<file path="config.mk">
export PLATFORM = ihp-sg13g2
export DESIGN_NAME = posit_decoder_pipe_flat
export DESIGN_NICKNAME = d
export VERILOG_FILES = /design/src/rtl/posit_decoder_pipe_if.sv /design/src/rtl/posit_decoder_pipe.sv /design/src/flat_wrapper.sv
export SDC_FILE = /design/constraint.sdc
export NUM_CORES = 1
export LEC_CHECK = 0
export BUFFER_PORTS_ARGS = -buffer_cell sg13g2_buf_2
export CORE_MARGIN = 20
export CORE_UTILIZATION = 51
export DETAILED_ROUTE_END_ITERATION = 8
export GPL_TIMING_DRIVEN = 0
export PLACE_DENSITY = 0.78
export SLEW_MARGIN = 20
export SYNTH_ARGS = -nofsm -noshare
export SYNTH_HDL_FRONTEND = slang
export SYNTH_SLANG_ARGS = --single-unit
</file>
<file path="constraint.sdc">
create_clock -name clk -period 1.2 [get_ports clk]
set_input_delay 0.06 -clock clk [delete_from_list [all_inputs] [get_ports clk]]
set_output_delay 0.06 -clock clk [all_outputs]
set_load 0.02 [all_outputs]
</file>
<file path="src/rtl/posit_decoder_pipe_if.sv">
// Stream bundle for the posit decoder: posit input handshake plus decoded-field output handshake.
// The decoder takes the slave modport; the producer/consumer side takes master.
interface posit_decoder_pipe_if #(
  parameter int N  = 8,
  parameter int ES = 0
);
  localparam int FW = N - 3 - ES;
  localparam int SW = $clog2((N - 1) << ES) + 1;

  logic          in_valid;
  logic          in_ready;
  logic [N-1:0]  in_posit;
  logic          out_valid;
  logic          out_ready;
  logic          out_sign;
  logic          out_zero;
  logic          out_inf;
  logic [SW-1:0] out_scale;
  logic [FW-1:0] out_frac;

  modport slave (
    input  in_valid, in_posit, out_ready,
    output in_ready, out_valid, out_sign, out_zero, out_inf, out_scale, out_frac
  );

  modport master (
    output in_valid, in_posit, out_ready,
    input  in_ready, out_valid, out_sign, out_zero, out_inf, out_scale, out_frac
  );
endinterface

</file>
<file path="src/rtl/posit_decoder_pipe.sv">
// Two-stage posit decoder: stage 1 takes sign/special flags and magnitude, stage 2 splits regime/exponent/fraction.
// Optional NaR output counter enabled by defining POSIT_DEC_NAR_CNT_EN.
module posit_decoder_pipe #(
  parameter int N  = 8,
  parameter int ES = 0
) (
  input  logic                clk,
  input  logic                rst_n,
  posit_decoder_pipe_if.slave bus
`ifdef POSIT_DEC_NAR_CNT_EN
  ,
  output logic [15:0]         nar_count
`endif
);
  localparam int FW = N - 3 - ES;
  localparam int SW = $clog2((N - 1) << ES) + 1;
  localparam int CW = $clog2(N);

  logic          s1_valid_reg, s1_sign_reg, s1_zero_reg, s1_inf_reg;
  logic [N-2:0]  s1_mag_reg;
  logic          out_valid_reg, out_sign_reg, out_zero_reg, out_inf_reg;
  logic [SW-1:0] out_scale_reg;
  logic [FW-1:0] out_frac_reg;

  logic          s1_adv, s2_adv;
  logic          s1_zero_next, s1_inf_next;
  logic [N-2:0]  s1_mag_next;

  assign s2_adv       = ~out_valid_reg | bus.out_ready;
  assign s1_adv       = ~s1_valid_reg | s2_adv;
  assign bus.in_ready = s1_adv;

  // The top magnitude bit is only set for NaR, which is flagged separately, so it is not stored.
  assign s1_zero_next = (bus.in_posit == '0);
  assign s1_inf_next  = (bus.in_posit == {1'b1, {(N-1){1'b0}}});
  assign s1_mag_next  = bus.in_posit[N-1] ? (~bus.in_posit[N-2:0] + 1'b1) : bus.in_posit[N-2:0];

  logic          regime_bit;
  logic [N-3:0]  diff;
  logic [CW-1:0] run_len_next;
  logic [CW-1:0] shamt;
  logic [N-4:0]  rem;
  logic [ES:0]   exp_ext;
  logic [SW-1:0] k_val;
  logic [SW-1:0] scale_next;
  logic [FW-1:0] frac_next;

  assign regime_bit = s1_mag_reg[N-2];

  genvar gi;
  generate
    for (gi = 0; gi <= N - 3; gi++) begin : g_diff
      assign diff[gi] = s1_mag_reg[gi] ^ regime_bit;
    end
  endgenerate

  // Highest bit that differs from the regime bit is the terminator; none means the run reaches bit 0.
  always_comb begin
    run_len_next = CW'(N - 1);
    for (int i = 0; i <= N - 3; i++) begin
      if (diff[i]) run_len_next = CW'(N - 2 - i);
    end
  end

  // Run length is at least 1, so the top two magnitude bits are always regime/terminator bits.
  assign shamt = run_len_next - CW'(1);
  assign rem   = s1_mag_reg[N-4:0] << shamt;

  generate
    if (ES > 0) begin : g_exp
      assign exp_ext = {1'b0, rem[N-4 -: ES]};
    end else begin : g_no_exp
      assign exp_ext = 1'b0;
    end
  endgenerate

  always_comb begin
    k_val      = regime_bit ? (SW'(run_len_next) - SW'(1)) : -SW'(run_len_next);
    scale_next = (k_val << ES) | SW'(exp_ext);
    frac_next  = rem[FW-1:0];
    if (s1_zero_reg | s1_inf_reg) begin
      scale_next = '0;
      frac_next  = '0;
    end
  end

  always_ff @(posedge clk) begin
    if (!rst_n) begin
      s1_valid_reg  <= 1'b0;
      s1_sign_reg   <= 1'b0;
      s1_zero_reg   <= 1'b0;
      s1_inf_reg    <= 1'b0;
      s1_mag_reg    <= '0;
      out_valid_reg <= 1'b0;
      out_sign_reg  <= 1'b0;
      out_zero_reg  <= 1'b0;
      out_inf_reg   <= 1'b0;
      out_scale_reg <= '0;
      out_frac_reg  <= '0;
    end else begin
      if (s1_adv) begin
        s1_valid_reg <= bus.in_valid;
        if (bus.in_valid) begin
          s1_sign_reg <= bus.in_posit[N-1];
          s1_zero_reg <= s1_zero_next;
          s1_inf_reg  <= s1_inf_next;
          s1_mag_reg  <= s1_mag_next;
        end
      end
      if (s2_adv) begin
        out_valid_reg <= s1_valid_reg;
        if (s1_valid_reg) begin
          out_sign_reg  <= s1_sign_reg;
          out_zero_reg  <= s1_zero_reg;
          out_inf_reg   <= s1_inf_reg;
          out_scale_reg <= scale_next;
          out_frac_reg  <= frac_next;
        end
      end
    end
  end

  assign bus.out_valid = out_valid_reg;
  assign bus.out_sign  = out_sign_reg;
  assign bus.out_zero  = out_zero_reg;
  assign bus.out_inf   = out_inf_reg;
  assign bus.out_scale = out_scale_reg;
  assign bus.out_frac  = out_frac_reg;

`ifdef POSIT_DEC_NAR_CNT_EN
  logic [15:0] nar_count_reg;

  always_ff @(posedge clk) begin
    if (!rst_n) begin
      nar_count_reg <= '0;
    end else if (out_valid_reg && bus.out_ready && out_inf_reg && (nar_count_reg != 16'hFFFF)) begin
      nar_count_reg <= nar_count_reg + 16'd1;
    end
  end

  assign nar_count = nar_count_reg;
`endif
endmodule

</file>
<file path="src/flat_wrapper.sv">
// flat-port wrapper written by rule: the top's interface ports become plain ports
module posit_decoder_pipe_flat 
#(
  parameter int N  = 8,
  parameter int ES = 0
)
  (clk, rst_n, bus_in_valid, bus_in_posit, bus_out_ready, bus_in_ready, bus_out_valid, bus_out_sign, bus_out_zero, bus_out_inf, bus_out_scale, bus_out_frac);
  posit_decoder_pipe_if #(.N(N), .ES(ES)) bus_i ();
  input  logic clk;
  input  logic rst_n;
  input wire logic [$bits(bus_i.in_valid)-1:0] bus_in_valid;
  input wire logic [$bits(bus_i.in_posit)-1:0] bus_in_posit;
  input wire logic [$bits(bus_i.out_ready)-1:0] bus_out_ready;
  output wire logic [$bits(bus_i.in_ready)-1:0] bus_in_ready;
  output wire logic [$bits(bus_i.out_valid)-1:0] bus_out_valid;
  output wire logic [$bits(bus_i.out_sign)-1:0] bus_out_sign;
  output wire logic [$bits(bus_i.out_zero)-1:0] bus_out_zero;
  output wire logic [$bits(bus_i.out_inf)-1:0] bus_out_inf;
  output wire logic [$bits(bus_i.out_scale)-1:0] bus_out_scale;
  output wire logic [$bits(bus_i.out_frac)-1:0] bus_out_frac;
  assign bus_i.in_valid = bus_in_valid;
  assign bus_i.in_posit = bus_in_posit;
  assign bus_i.out_ready = bus_out_ready;
  assign bus_in_ready = bus_i.in_ready;
  assign bus_out_valid = bus_i.out_valid;
  assign bus_out_sign = bus_i.out_sign;
  assign bus_out_zero = bus_i.out_zero;
  assign bus_out_inf = bus_i.out_inf;
  assign bus_out_scale = bus_i.out_scale;
  assign bus_out_frac = bus_i.out_frac;
  posit_decoder_pipe #(.N(N), .ES(ES)) u_core (.clk(clk), .rst_n(rst_n), .bus(bus_i));
endmodule
</file>
[Word level (Yosys, flattened, before mapping)]
Index checks and enable logic that the tools add are counted.
Storage, ports and cells
  bits in registers: 24
  word-level logic and storage cells: 42
  bits of input ports: 12
Cells by class
  eq/ne operators: 1
  shift operators: 1
  reductions and logical operators: 3
  muxes and demuxes: 10
  bitwise logic cells: 12
  add/sub/neg operators: 4
Operator list (count)
  3-bit two-way mux: 5
  8-bit == test (second input constant): 1
  8-bit logical NOT: 1
  4-bit two-way mux: 2
  7-bit by 1-bit adder with 7-bit output (second input constant): 1
  7-bit two-way mux: 1
  7-bit inverter: 1
  1-bit XOR: 6
  5-bit two-way mux: 1
  5-bit by 3-bit left shift with 5-bit output: 1
  3-bit negator with 4-bit output: 1
  2-bit AND reduction: 2
  3-bit by 1-bit subtractor with 4-bit output (second input constant): 1
  1-bit OR: 3
  3-bit by 1-bit subtractor with 3-bit output (second input constant): 1
  1-bit inverter: 2
  1-bit two-way mux: 1

[Logic depth before layout (Yosys ltp)]
Gate-level depths: netlist (run 1).
  word-level depth: 10
  depth in mapped cells: 8
  gate-level depth less buffers: 6

[Least setup slack after synthesis (run 1)]
Ideal clock, no wire load.
  path kind: register to register
  start: reg u_core.out_valid_reg, in the netlist u_core.bus.out_valid
  end: reg u_core.s1_mag_reg[5]
  period minus slack after synthesis: 1146 ps
  setup time: 124 ps
  arrival time: 1022 ps
  cell stages (with the launch flop): 8
  path buffers: 1
  setup slack: 54 ps
  path through: dfrbpq_1 nor2b_2 nand2_1 nand2_1 buf_1 nor2_1 a21oi_1 nor2_1
On the way
  word-level cells in the longest chain between the ends: 4
RTL lines
  start: declaration: line posit_decoder_pipe.sv:21  | logic out_valid_reg, out_sign_reg, out_zero_reg, out_inf_reg;
  start signal: assignment: line posit_decoder_pipe.sv:111  | out_valid_reg <= s1_valid_reg;
  1-bit inverter: line posit_decoder_pipe.sv:29  | assign s2_adv = ~out_valid_reg | bus.out_ready;
  1-bit OR: line posit_decoder_pipe.sv:29
  1-bit OR: line posit_decoder_pipe.sv:30  | assign s1_adv = ~s1_valid_reg | s2_adv;
  net bus_in_ready: line flat_wrapper.sv:14  | output wire logic [$bits(bus_i.in_ready)-1:0] bus_in_ready;
  2-bit AND reduction (no source line)
  end signal: assignment: line posit_decoder_pipe.sv:107  | s1_mag_reg <= s1_mag_next;
  end: declaration: line posit_decoder_pipe.sv:20  | logic [N-2:0] s1_mag_reg;
The timed path passes the listed nets, and every way through them passes these cells.
A chain may end at the register's enable or synchronous reset.

[Worst setup path after layout (run 1)]
  start: reg u_core.s1_mag_reg[3]
  end: reg u_core.out_frac_reg[3], in the netlist u_core.bus.out_frac[3]
On the way
  word-level cells in the longest chain between the ends: 7
RTL lines
  1-bit XOR: line posit_decoder_pipe.sv:53  | assign diff[gi] = s1_mag_reg[gi] ^ regime_bit;
  3-bit two-way mux (3 in series): line posit_decoder_pipe.sv:61  | if (diff[i]) run_len_next = CW'(N - 2 - i);
  3-bit by 1-bit subtractor with 3-bit output: line posit_decoder_pipe.sv:66  | assign shamt = run_len_next - CW'(1);
  5-bit by 3-bit left shift with 5-bit output (*): line posit_decoder_pipe.sv:67  | assign rem = s1_mag_reg[N-4:0] << shamt;
  5-bit two-way mux (*): line posit_decoder_pipe.sv:81  | if (s1_zero_reg | s1_inf_reg) begin
  end signal: assignment: line posit_decoder_pipe.sv:117  | out_frac_reg <= frac_next;
  end: declaration: line posit_decoder_pipe.sv:23  | logic [FW-1:0] out_frac_reg;
Every way passes the cells marked *; elsewhere a longest branch is shown, timed or not.

==> results of run 1 <==
per-stage QoR:
step	hold slack [ns]	power [uW]
2_1_floorplan	0.164	1380
3_3_place_gp	0.252	1460
3_5_place_dp	0.256	1470
4_1_cts	0.0570	1850
5_1_grt	0.0724	1980
6_report	0.0779	1900
tightest hold or removal path, stage by stage:
cell            delay [ns]
sg13g2_buf_2          0.07
sg13g2_inv_1          0.04
sg13g2_a21oi_1        0.06
placed cells by master, fill, tap and decap left out:
cell and n:
sg13g2_buf_16 3, sg13g2_a21oi_2 3, sg13g2_nor2_1 21, sg13g2_inv_1 7
sg13g2_mux2_2 2, sg13g2_dfrbpq_2 7, sg13g2_nor4_2 1, sg13g2_nor2b_1 4
sg13g2_nor2b_2 2, sg13g2_nand3b_1 2, sg13g2_inv_2 1, sg13g2_and3_1 2
sg13g2_tiehi 24, sg13g2_and2_1 9, sg13g2_nand2_2 3, sg13g2_o21ai_1 15
sg13g2_nand2b_1 3, sg13g2_xnor2_1 2, sg13g2_or4_1 1, sg13g2_a21oi_1 14
sg13g2_and3_2 1, sg13g2_a221oi_1 5, sg13g2_buf_4 6, sg13g2_mux2_1 3
sg13g2_xor2_1 4, sg13g2_a22oi_1 8, sg13g2_buf_8 7, sg13g2_nor3_2 2
sg13g2_nand2_1 13, sg13g2_nand3_1 9, sg13g2_a21o_1 2, sg13g2_buf_1 30
sg13g2_or2_2 2, sg13g2_nand4_1 1, sg13g2_dfrbpq_1 17, sg13g2_nand2b_2 1
sg13g2_or2_1 5, sg13g2_nor3_1 4, sg13g2_nor2_2 3, sg13g2_buf_2 34
final timing paths:
path / cells after the start / from / end / slack [ns]
min: 3 / bus_in_valid / u_core.s1_valid_reg / 0.08
max: 11 / u_core.s1_mag_reg[3] / u_core.bus.out_frac[3] / -0.16
min reg2reg: 2 / u_core.bus.out_frac[1] / u_core.bus.out_frac[1] / 0.29
max reg2reg: 11 / u_core.s1_mag_reg[3] / u_core.bus.out_frac[3] / -0.16
per-layer routing:
layer / track usage [%] / share of wire (%) / routed length [um] / vias up
Metal1: - / - / - / 838
Metal4: 0 / 7.3 / 467 / 0
Metal2: 18.4 / 54 / 3470 / 758
Metal5: 0 / 0 / 0 / -
Metal3: 8.96 / 39 / 2460 / 78
kinds of logic after synthesis:
family	Yosys count
mux	5
simple gates	89
buf+inv	19
xor+xnor	6
compound gates	47
flops	24
other cells	1
repair_timing:
item,CTS,global route
resized for setup,31,17
endpoints found under the setup margin,6,16
pin swaps,18,16
setup buffers,21,12
power by group through the flow:
stage               sequential, uW  combinational [uW]  clock (uW)
floorplan                     1160                 219           0
global placement              1160                 301           0
detailed placement            1160                 315           0
CTS                           1140                 376         332
global route                  1150                 474         360
finish                        1150                 438         320
area by class of cell:
class	instances	area (um2)
fill	259	1560
inverter	8	45.4
sequential	24	1190
multi-input combinational	147	1500
timing repair buffer	66	709
tie	24	174
buffer	9	132
clock buffer	5	72.6
==> run_summary.xml, run 1 <==
<?xml version="1.0" encoding="UTF-8"?>
<metrics>
  <group name="run_status">
    <metric name="status" unit="">complete, but fails checks</metric>
    <metric name="violations" unit="">setup timing</metric>
  </group>
  <group name="timing">
    <metric name="timing.fmax" unit="MHz">734</metric>
    <metric name="tightestPinTransition" unit="ns">0.205</metric>
    <metric name="layout_setup_ws" unit="ns">-0.162</metric>
    <metric name="final-max-slew-violation-count" unit="">0</metric>
    <metric name="layout_min_cycle_time" unit="ns">1.36</metric>
    <metric name="final_min_period_over_clock_period" unit="%">113</metric>
    <metric name="grt_setup_unrepaired" unit="">yes</metric>
    <metric name="setup_total_negative_slack" unit="ns">-0.461</metric>
    <metric name="skew" unit="ns">0.00514</metric>
    <metric name="drv_fanout" unit="">0</metric>
    <metric name="finalHoldViolCount" unit="">0</metric>
    <metric name="report.final.setup_viol" unit="">4</metric>
    <metric name="slew_headroom" unit="%">91.8</metric>
  </group>
  <group name="floorplanning">
    <metric name="chipWidth" unit="um">115</metric>
    <metric name="ioPinCount" unit="">26</metric>
    <metric name="core_area" unit="mm2">0.00538</metric>
    <metric name="well_tap_count" unit="">0</metric>
    <metric name="die_area" unit="mm2">0.0133</metric>
    <metric name="rows" unit="">19</metric>
    <metric name="floorplan.initialDensity" unit="%">53.5</metric>
    <metric name="die_h" unit="um">115</metric>
  </group>
  <group name="setup_path">
    <metric name="crit_path_top_delay_cell" unit="">sg13g2_dfrbpq_2</metric>
    <metric name="start_kind" unit="">flop</metric>
    <metric name="worstSetupEndpointType" unit="">flop</metric>
    <metric name="crit_family" unit="">buffers and inverters</metric>
    <metric name="max_stage_delay" unit="ns">0.20</metric>
    <metric name="worst-endpoint-required" unit="ns">1.26</metric>
    <metric name="crit_chain" unit="">buf_8 -&gt; buf_16 -&gt; and2_1 -&gt; a21oi_2 -&gt; buf_1 -&gt; or2_1 -&gt; nor2_2 -&gt; buf_2 -&gt; buf_1 -&gt; a221oi_1 -&gt; a21oi_1</metric>
    <metric name="most_used_cell_cp" unit="">sg13g2_buf_1</metric>
    <metric name="worstPathArrival" unit="ns">1.42</metric>
    <metric name="worst-setup-path-type" unit="">flop to flop</metric>
    <metric name="critPathMaxFanout" unit="">8</metric>
    <metric name="timing.critical_path.buf_inv" unit="">5</metric>
  </group>
  <group name="synthesis">
    <metric name="post_synth_inst_count" unit="">191</metric>
    <metric name="post_synth_num_cell_types" unit="">36</metric>
    <metric name="yosys.area_share.simple" unit="%">27.5</metric>
    <metric name="main_combinational_cell_family_by_area_after_synthesis" unit="">simple AND/OR/NAND/NOR gates</metric>
    <metric name="yosysTopAreaCell" unit="">sg13g2_dfrbpq_1</metric>
    <metric name="yosys_register_bits" unit="">24</metric>
    <metric name="dominantRegCellSynth" unit="">sg13g2_dfrbpq_1</metric>
    <metric name="post_synth_most_frequent_cells" unit="">24 x sg13g2_dfrbpq_1, 24 x sg13g2_nor2_1, 16 x sg13g2_nand2_1, 15 x sg13g2_a21oi_1, 15 x sg13g2_o21ai_1</metric>
    <metric name="synth_area_per_cell" unit="um2">15.1</metric>
    <metric name="yosys_warnings" unit="">1</metric>
    <metric name="yosys.area_share.xor_xnor" unit="%">3.02</metric>
    <metric name="yosysTopAreaCellShare" unit="%">40.8</metric>
    <metric name="synth_area" unit="mm2">0.00288</metric>
    <metric name="synthMuxAreaShare" unit="%">3.28</metric>
    <metric name="synth_top_cells_by_area" unit="">sg13g2_dfrbpq_1 41%, sg13g2_nor2_1 6.0%, sg13g2_a21oi_1 4.7%</metric>
    <metric name="synth-compound-area-share" unit="%">16.9</metric>
    <metric name="ys_seq_area_share" unit="%">40.8</metric>
  </group>
  <group name="finish">
    <metric name="post_route_cells_drive_above_1_share" unit="%">27.6</metric>
    <metric name="largest_reg_flops" unit="">7</metric>
    <metric name="fin_nets" unit="">297</metric>
    <metric name="signed_area_change_from_the_synthesized_netlist_to_the_final_layout" unit="%">32.7</metric>
    <metric name="final_design_area_no_fill" unit="mm2">0.00382</metric>
    <metric name="finish.cell_count_without_fillers" unit="">283</metric>
    <metric name="insertedDiodeCount" unit="">0</metric>
    <metric name="post-route-util" unit="%">71.1</metric>
  </group>
  <group name="clocking">
    <metric name="tritoncts" unit="">done</metric>
    <metric name="total_clock_buffers_created_by_cts" unit="">5</metric>
    <metric name="insertion_delay" unit="ns">0.19</metric>
    <metric name="maximum_level_of_the_cts_h_tree" unit="">2</metric>
    <metric name="cts_sink_count" unit="">24</metric>
    <metric name="clk_buf_depth" unit="">2</metric>
    <metric name="cts.root.buffer_cell" unit="">sg13g2_buf_4</metric>
    <metric name="clk_pin_slew" unit="ns">0.05</metric>
    <metric name="cts_hold_repair.buffers" unit="">0</metric>
  </group>
  <group name="global_routing">
    <metric name="grt_first_pass_wirelength" unit="um">9570</metric>
    <metric name="grt_max_degree" unit="">9</metric>
    <metric name="overflow" unit="">0</metric>
    <metric name="grt_pass1_vias" unit="">1523</metric>
    <metric name="grt_antenna_before_repair" unit="">0</metric>
    <metric name="grt_usage" unit="%">6.55</metric>
  </group>
  <group name="min_path">
    <metric name="hold_class" unit="">input pin to flop</metric>
  </group>
  <group name="route">
    <metric name="wl" unit="um">6400</metric>
    <metric name="vias_after_detailed_routing" unit="">1674</metric>
    <metric name="drcViolationCount" unit="">0</metric>
    <metric name="routed_wire_length_per_instance" unit="um">22.6</metric>
    <metric name="route.detailed.vias_per_inst" unit="">5.92</metric>
    <metric name="ant_nets" unit="">0</metric>
    <metric name="drt_iter0_drc" unit="">130</metric>
    <metric name="firstDrtPassIters" unit="">4</metric>
  </group>
  <group name="pwr">
    <metric name="power.share.combinational" unit="%">23.0</metric>
    <metric name="power.net_switching" unit="uW">407</metric>
    <metric name="ir_drop" unit="V">0.00667</metric>
    <metric name="power.leakage" unit="uW">0.124</metric>
    <metric name="seq_power_share" unit="%">60.2</metric>
    <metric name="p_per_area" unit="mW/mm2">498</metric>
    <metric name="internal_power" unit="uW">1500</metric>
    <metric name="part_of_the_total_power_dissipated_in_the_clock_network" unit="%">16.8</metric>
    <metric name="p_sw_share" unit="%">21.4</metric>
  </group>
  <group name="placed_design">
    <metric name="buffer_ports.inserted" unit="">25</metric>
    <metric name="detailedPlace.worstSlack" unit="ns">-0.255</metric>
    <metric name="dp.final_hpwl" unit="um">4190</metric>
    <metric name="placedInstanceArea" unit="mm2">0.00335</metric>
    <metric name="globalplace.congestion" unit="">0.488</metric>
    <metric name="dpl.cell_count" unit="">250</metric>
  </group>
  <group name="run">
    <metric name="maxCapViolations" unit="">0</metric>
  </group>
</metrics>
No activity file was read; power rests on OpenSTA's default activity.
==> run 2: changes to the inputs <==
CORE_MARGIN = 24   (was 20)
GPL_TIMING_DRIVEN = not set   (was 0)
SETUP_SLACK_MARGIN = 0.5   (was not set)
==> run 2 against run 1 <==
  * Sequential share of layout area is 1.7 points lower
  * Power rose by 3.7%
  * The run still ends with setup timing unresolved
  * Sequential cell count unchanged
==> run_summary.xml, run 2 (synthesized netlist as in run 1, its figures left out) <==
<?xml version="1.0" encoding="UTF-8"?>
<metrics>
  <group name="setup_path">
    <metric name="max_stage_delay" unit="ns">0.22</metric>
    <metric name="critPathMaxFanout" unit="">5</metric>
    <metric name="critPathCapture" unit="">u_core.bus.out_frac[3]</metric>
    <metric name="worstSetupEndpointType" unit="">flop</metric>
    <metric name="ff2ff_path_depth" unit="">9</metric>
    <metric name="worst_r2r_endpoint" unit="">u_core.bus.out_frac[3]</metric>
    <metric name="most_used_cell_cp" unit="">sg13g2_a21oi_2</metric>
    <metric name="worstPathArrival" unit="ns">1.31</metric>
    <metric name="crit_chain" unit="">buf_8 -&gt; or2_2 -&gt; a21oi_2 -&gt; nor2_2 -&gt; a221oi_1 -&gt; buf_1 -&gt; buf_2 -&gt; nand2_2 -&gt; a21oi_2</metric>
    <metric name="crit_path_top_delay_cell" unit="">sg13g2_dfrbpq_2</metric>
    <metric name="ff2ff_setup_slack" unit="ns">-0.04</metric>
    <metric name="worst-setup-path-type" unit="">flop to flop</metric>
    <metric name="cp-startpoint" unit="">u_core.s1_mag_reg[5]</metric>
    <metric name="start_kind" unit="">flop</metric>
    <metric name="reg_to_reg_start" unit="">u_core.s1_mag_reg[5]</metric>
    <metric name="worst-endpoint-required" unit="ns">1.27</metric>
  </group>
  <group name="route">
    <metric name="routed_wire_length_per_instance" unit="um">22.9</metric>
    <metric name="drcViolationCount" unit="">0</metric>
    <metric name="ant_nets" unit="">0</metric>
    <metric name="drt_iter0_drc" unit="">154</metric>
    <metric name="route.detailed.vias_per_inst" unit="">5.75</metric>
    <metric name="vias_after_detailed_routing" unit="">1772</metric>
    <metric name="firstDrtPassIters" unit="">4</metric>
    <metric name="wl" unit="um">7040</metric>
  </group>
  <group name="timing">
    <metric name="skew" unit="ns">0.00380</metric>
    <metric name="report.final.setup_viol" unit="">4</metric>
    <metric name="slew_headroom" unit="%">92.7</metric>
    <metric name="finalHoldViolCount" unit="">0</metric>
    <metric name="grt_setup_unrepaired" unit="">yes</metric>
    <metric name="drv_fanout" unit="">0</metric>
    <metric name="final-max-slew-violation-count" unit="">0</metric>
    <metric name="final_min_period_over_clock_period" unit="%">103</metric>
    <metric name="layout_min_cycle_time" unit="ns">1.24</metric>
    <metric name="layout_setup_ws" unit="ns">-0.0414</metric>
    <metric name="hold_ws" unit="ns">0.0609</metric>
    <metric name="timing.fmax" unit="MHz">806</metric>
    <metric name="tightestPinTransition" unit="ns">0.183</metric>
  </group>
  <group name="clocking">
    <metric name="maximum_level_of_the_cts_h_tree" unit="">2</metric>
    <metric name="cts_hold_repair.buffers" unit="">0</metric>
    <metric name="total_clock_buffers_created_by_cts" unit="">5</metric>
    <metric name="tritoncts" unit="">done</metric>
    <metric name="cts.root.buffer_cell" unit="">sg13g2_buf_4</metric>
    <metric name="clk_pin_slew" unit="ns">0.05</metric>
    <metric name="clk_buf_depth" unit="">2</metric>
    <metric name="insertion_delay" unit="ns">0.20</metric>
    <metric name="cts_sink_count" unit="">24</metric>
  </group>
  <group name="floorplanning">
    <metric name="chipWidth" unit="um">123</metric>
    <metric name="core_area" unit="mm2">0.00538</metric>
    <metric name="die_area" unit="mm2">0.0152</metric>
    <metric name="rows" unit="">19</metric>
    <metric name="well_tap_count" unit="">0</metric>
    <metric name="floorplan.initialDensity" unit="%">53.5</metric>
    <metric name="ioPinCount" unit="">26</metric>
    <metric name="die_h" unit="um">123</metric>
  </group>
  <group name="pwr">
    <metric name="internal_power" unit="uW">1520</metric>
    <metric name="ir_drop" unit="V">0.00342</metric>
    <metric name="seq_power_share" unit="%">58.5</metric>
    <metric name="p_per_area" unit="mW/mm2">488</metric>
    <metric name="part_of_the_total_power_dissipated_in_the_clock_network" unit="%">19.3</metric>
    <metric name="p_sw_share" unit="%">22.9</metric>
    <metric name="power.net_switching" unit="uW">451</metric>
    <metric name="power.leakage" unit="uW">0.113</metric>
    <metric name="power.share.combinational" unit="%">22.2</metric>
    <metric name="power" unit="uW">1970</metric>
  </group>
  <group name="global_routing">
    <metric name="grt_antenna_before_repair" unit="">0</metric>
    <metric name="grt_first_pass_wirelength" unit="um">9970</metric>
    <metric name="overflow" unit="">0</metric>
    <metric name="grt_pass1_vias" unit="">1642</metric>
    <metric name="grt_usage" unit="%">5.69</metric>
    <metric name="grt_max_degree" unit="">9</metric>
  </group>
  <group name="finish">
    <metric name="finish.cell_count_without_fillers" unit="">308</metric>
    <metric name="post-route-util" unit="%">75.2</metric>
    <metric name="insertedDiodeCount" unit="">0</metric>
    <metric name="final_cell_mix" unit="">52 x sg13g2_buf_1, 38 x sg13g2_buf_2, 24 x sg13g2_tiehi</metric>
    <metric name="layout.filler_cells" unit="">239</metric>
    <metric name="fin_nets" unit="">319</metric>
    <metric name="post_route_cells_drive_above_1_share" unit="%">34.7</metric>
    <metric name="layout_commonest_cell" unit="">sg13g2_buf_1</metric>
    <metric name="largest_reg_flops" unit="">7</metric>
    <metric name="signed_area_change_from_the_synthesized_netlist_to_the_final_layout" unit="%">40.5</metric>
  </group>
  <group name="run">
    <metric name="maxCapViolations" unit="">0</metric>
  </group>
  <group name="min_path">
    <metric name="hold_class" unit="">input pin to flop</metric>
  </group>
  <group name="run_status">
    <metric name="violations" unit="">setup timing</metric>
    <metric name="status" unit="">complete, but fails checks</metric>
  </group>
  <group name="placed_design">
    <metric name="detailedPlace.worstSlack" unit="ns">-0.0323</metric>
    <metric name="globalplace.congestion" unit="">0.505</metric>
    <metric name="dpl.cell_count" unit="">253</metric>
    <metric name="buffer_ports.inserted" unit="">25</metric>
    <metric name="dp.final_hpwl" unit="um">4450</metric>
  </group>
</metrics>
run 2: worst max-delay path, delay by kind of cell, from the launching register on:
kind                   cells  cell delay [ns]
buffers and inverters      3             0.29
AOI/OAI and AO/OA          3             0.36
and+or+nand+nor            3             0.24
DFF                        1             0.22
run 2: worst min-delay path by stage:
| stage | startpoint | to | slack (ns) | cells after the start |
|---|---|---|---|---|
| 2_1_floorplan | bus_in_posit[0] | u_core.s1_mag_reg[0] | 0.16 | 2 |
| 6_report | rst_n | u_core.bus.out_valid | 0.06 | 3 |
| 5_1_grt | rst_n | u_core.bus.out_valid | 0.07 | 3 |
| 3_5_place_dp | bus_in_valid | u_core.s1_valid_reg | 0.26 | 3 |
| 3_3_place_gp | bus_in_valid | u_core.s1_valid_reg | 0.26 | 3 |
| 4_1_cts | bus_in_posit[0] | u_core.s1_mag_reg[0] | 0.06 | 3 |
run 2: what timing repair did:
item,CTS,global route
gates resized for setup,19,37
endpoints found under the setup margin,23,24
pin swaps,19,25
hold endpoints to repair,0,0
setup buffers,31,16
run 2: area by class of cell:
cell class / count / area [um2] / share of cell area, %
tie: 24 / 174 / 4.31
timing repair buffer: 97 / 936 / 23.1
inverter: 8 / 49.0 / 1.21
multi-input combinational: 147 / 1600 / 39.6
sequential: 24 / 1190 / 29.4
clock buffer: 8 / 94.3 / 2.33
run 2: power groups by stage:
stage                     combinational [uW]  clock, uW  sequential (uW)
final                                    438        381             1150
after global routing                     475        420             1150
after CTS                                363        379             1150
after detailed placement                 302          0             1170
after global placement                   297          0             1160
after floorplan                          232          0             1170
run 2: per-layer routing:
metal / track usage (%) / wire length [um]
Metal2: 15.7 / 3870
Metal5: 0 / 0
Metal4: 0.361 / 726
Metal3: 7.70 / 2450
run 2: per-stage QoR:
stage          setup TNS, ns  cell area (um2)
2_1_floorplan              0             3120
3_3_place_gp               0             3340
3_5_place_dp         -0.0323             3340
4_1_cts                    0             3760
5_1_grt               -0.491             4040
6_report             -0.0923             4040
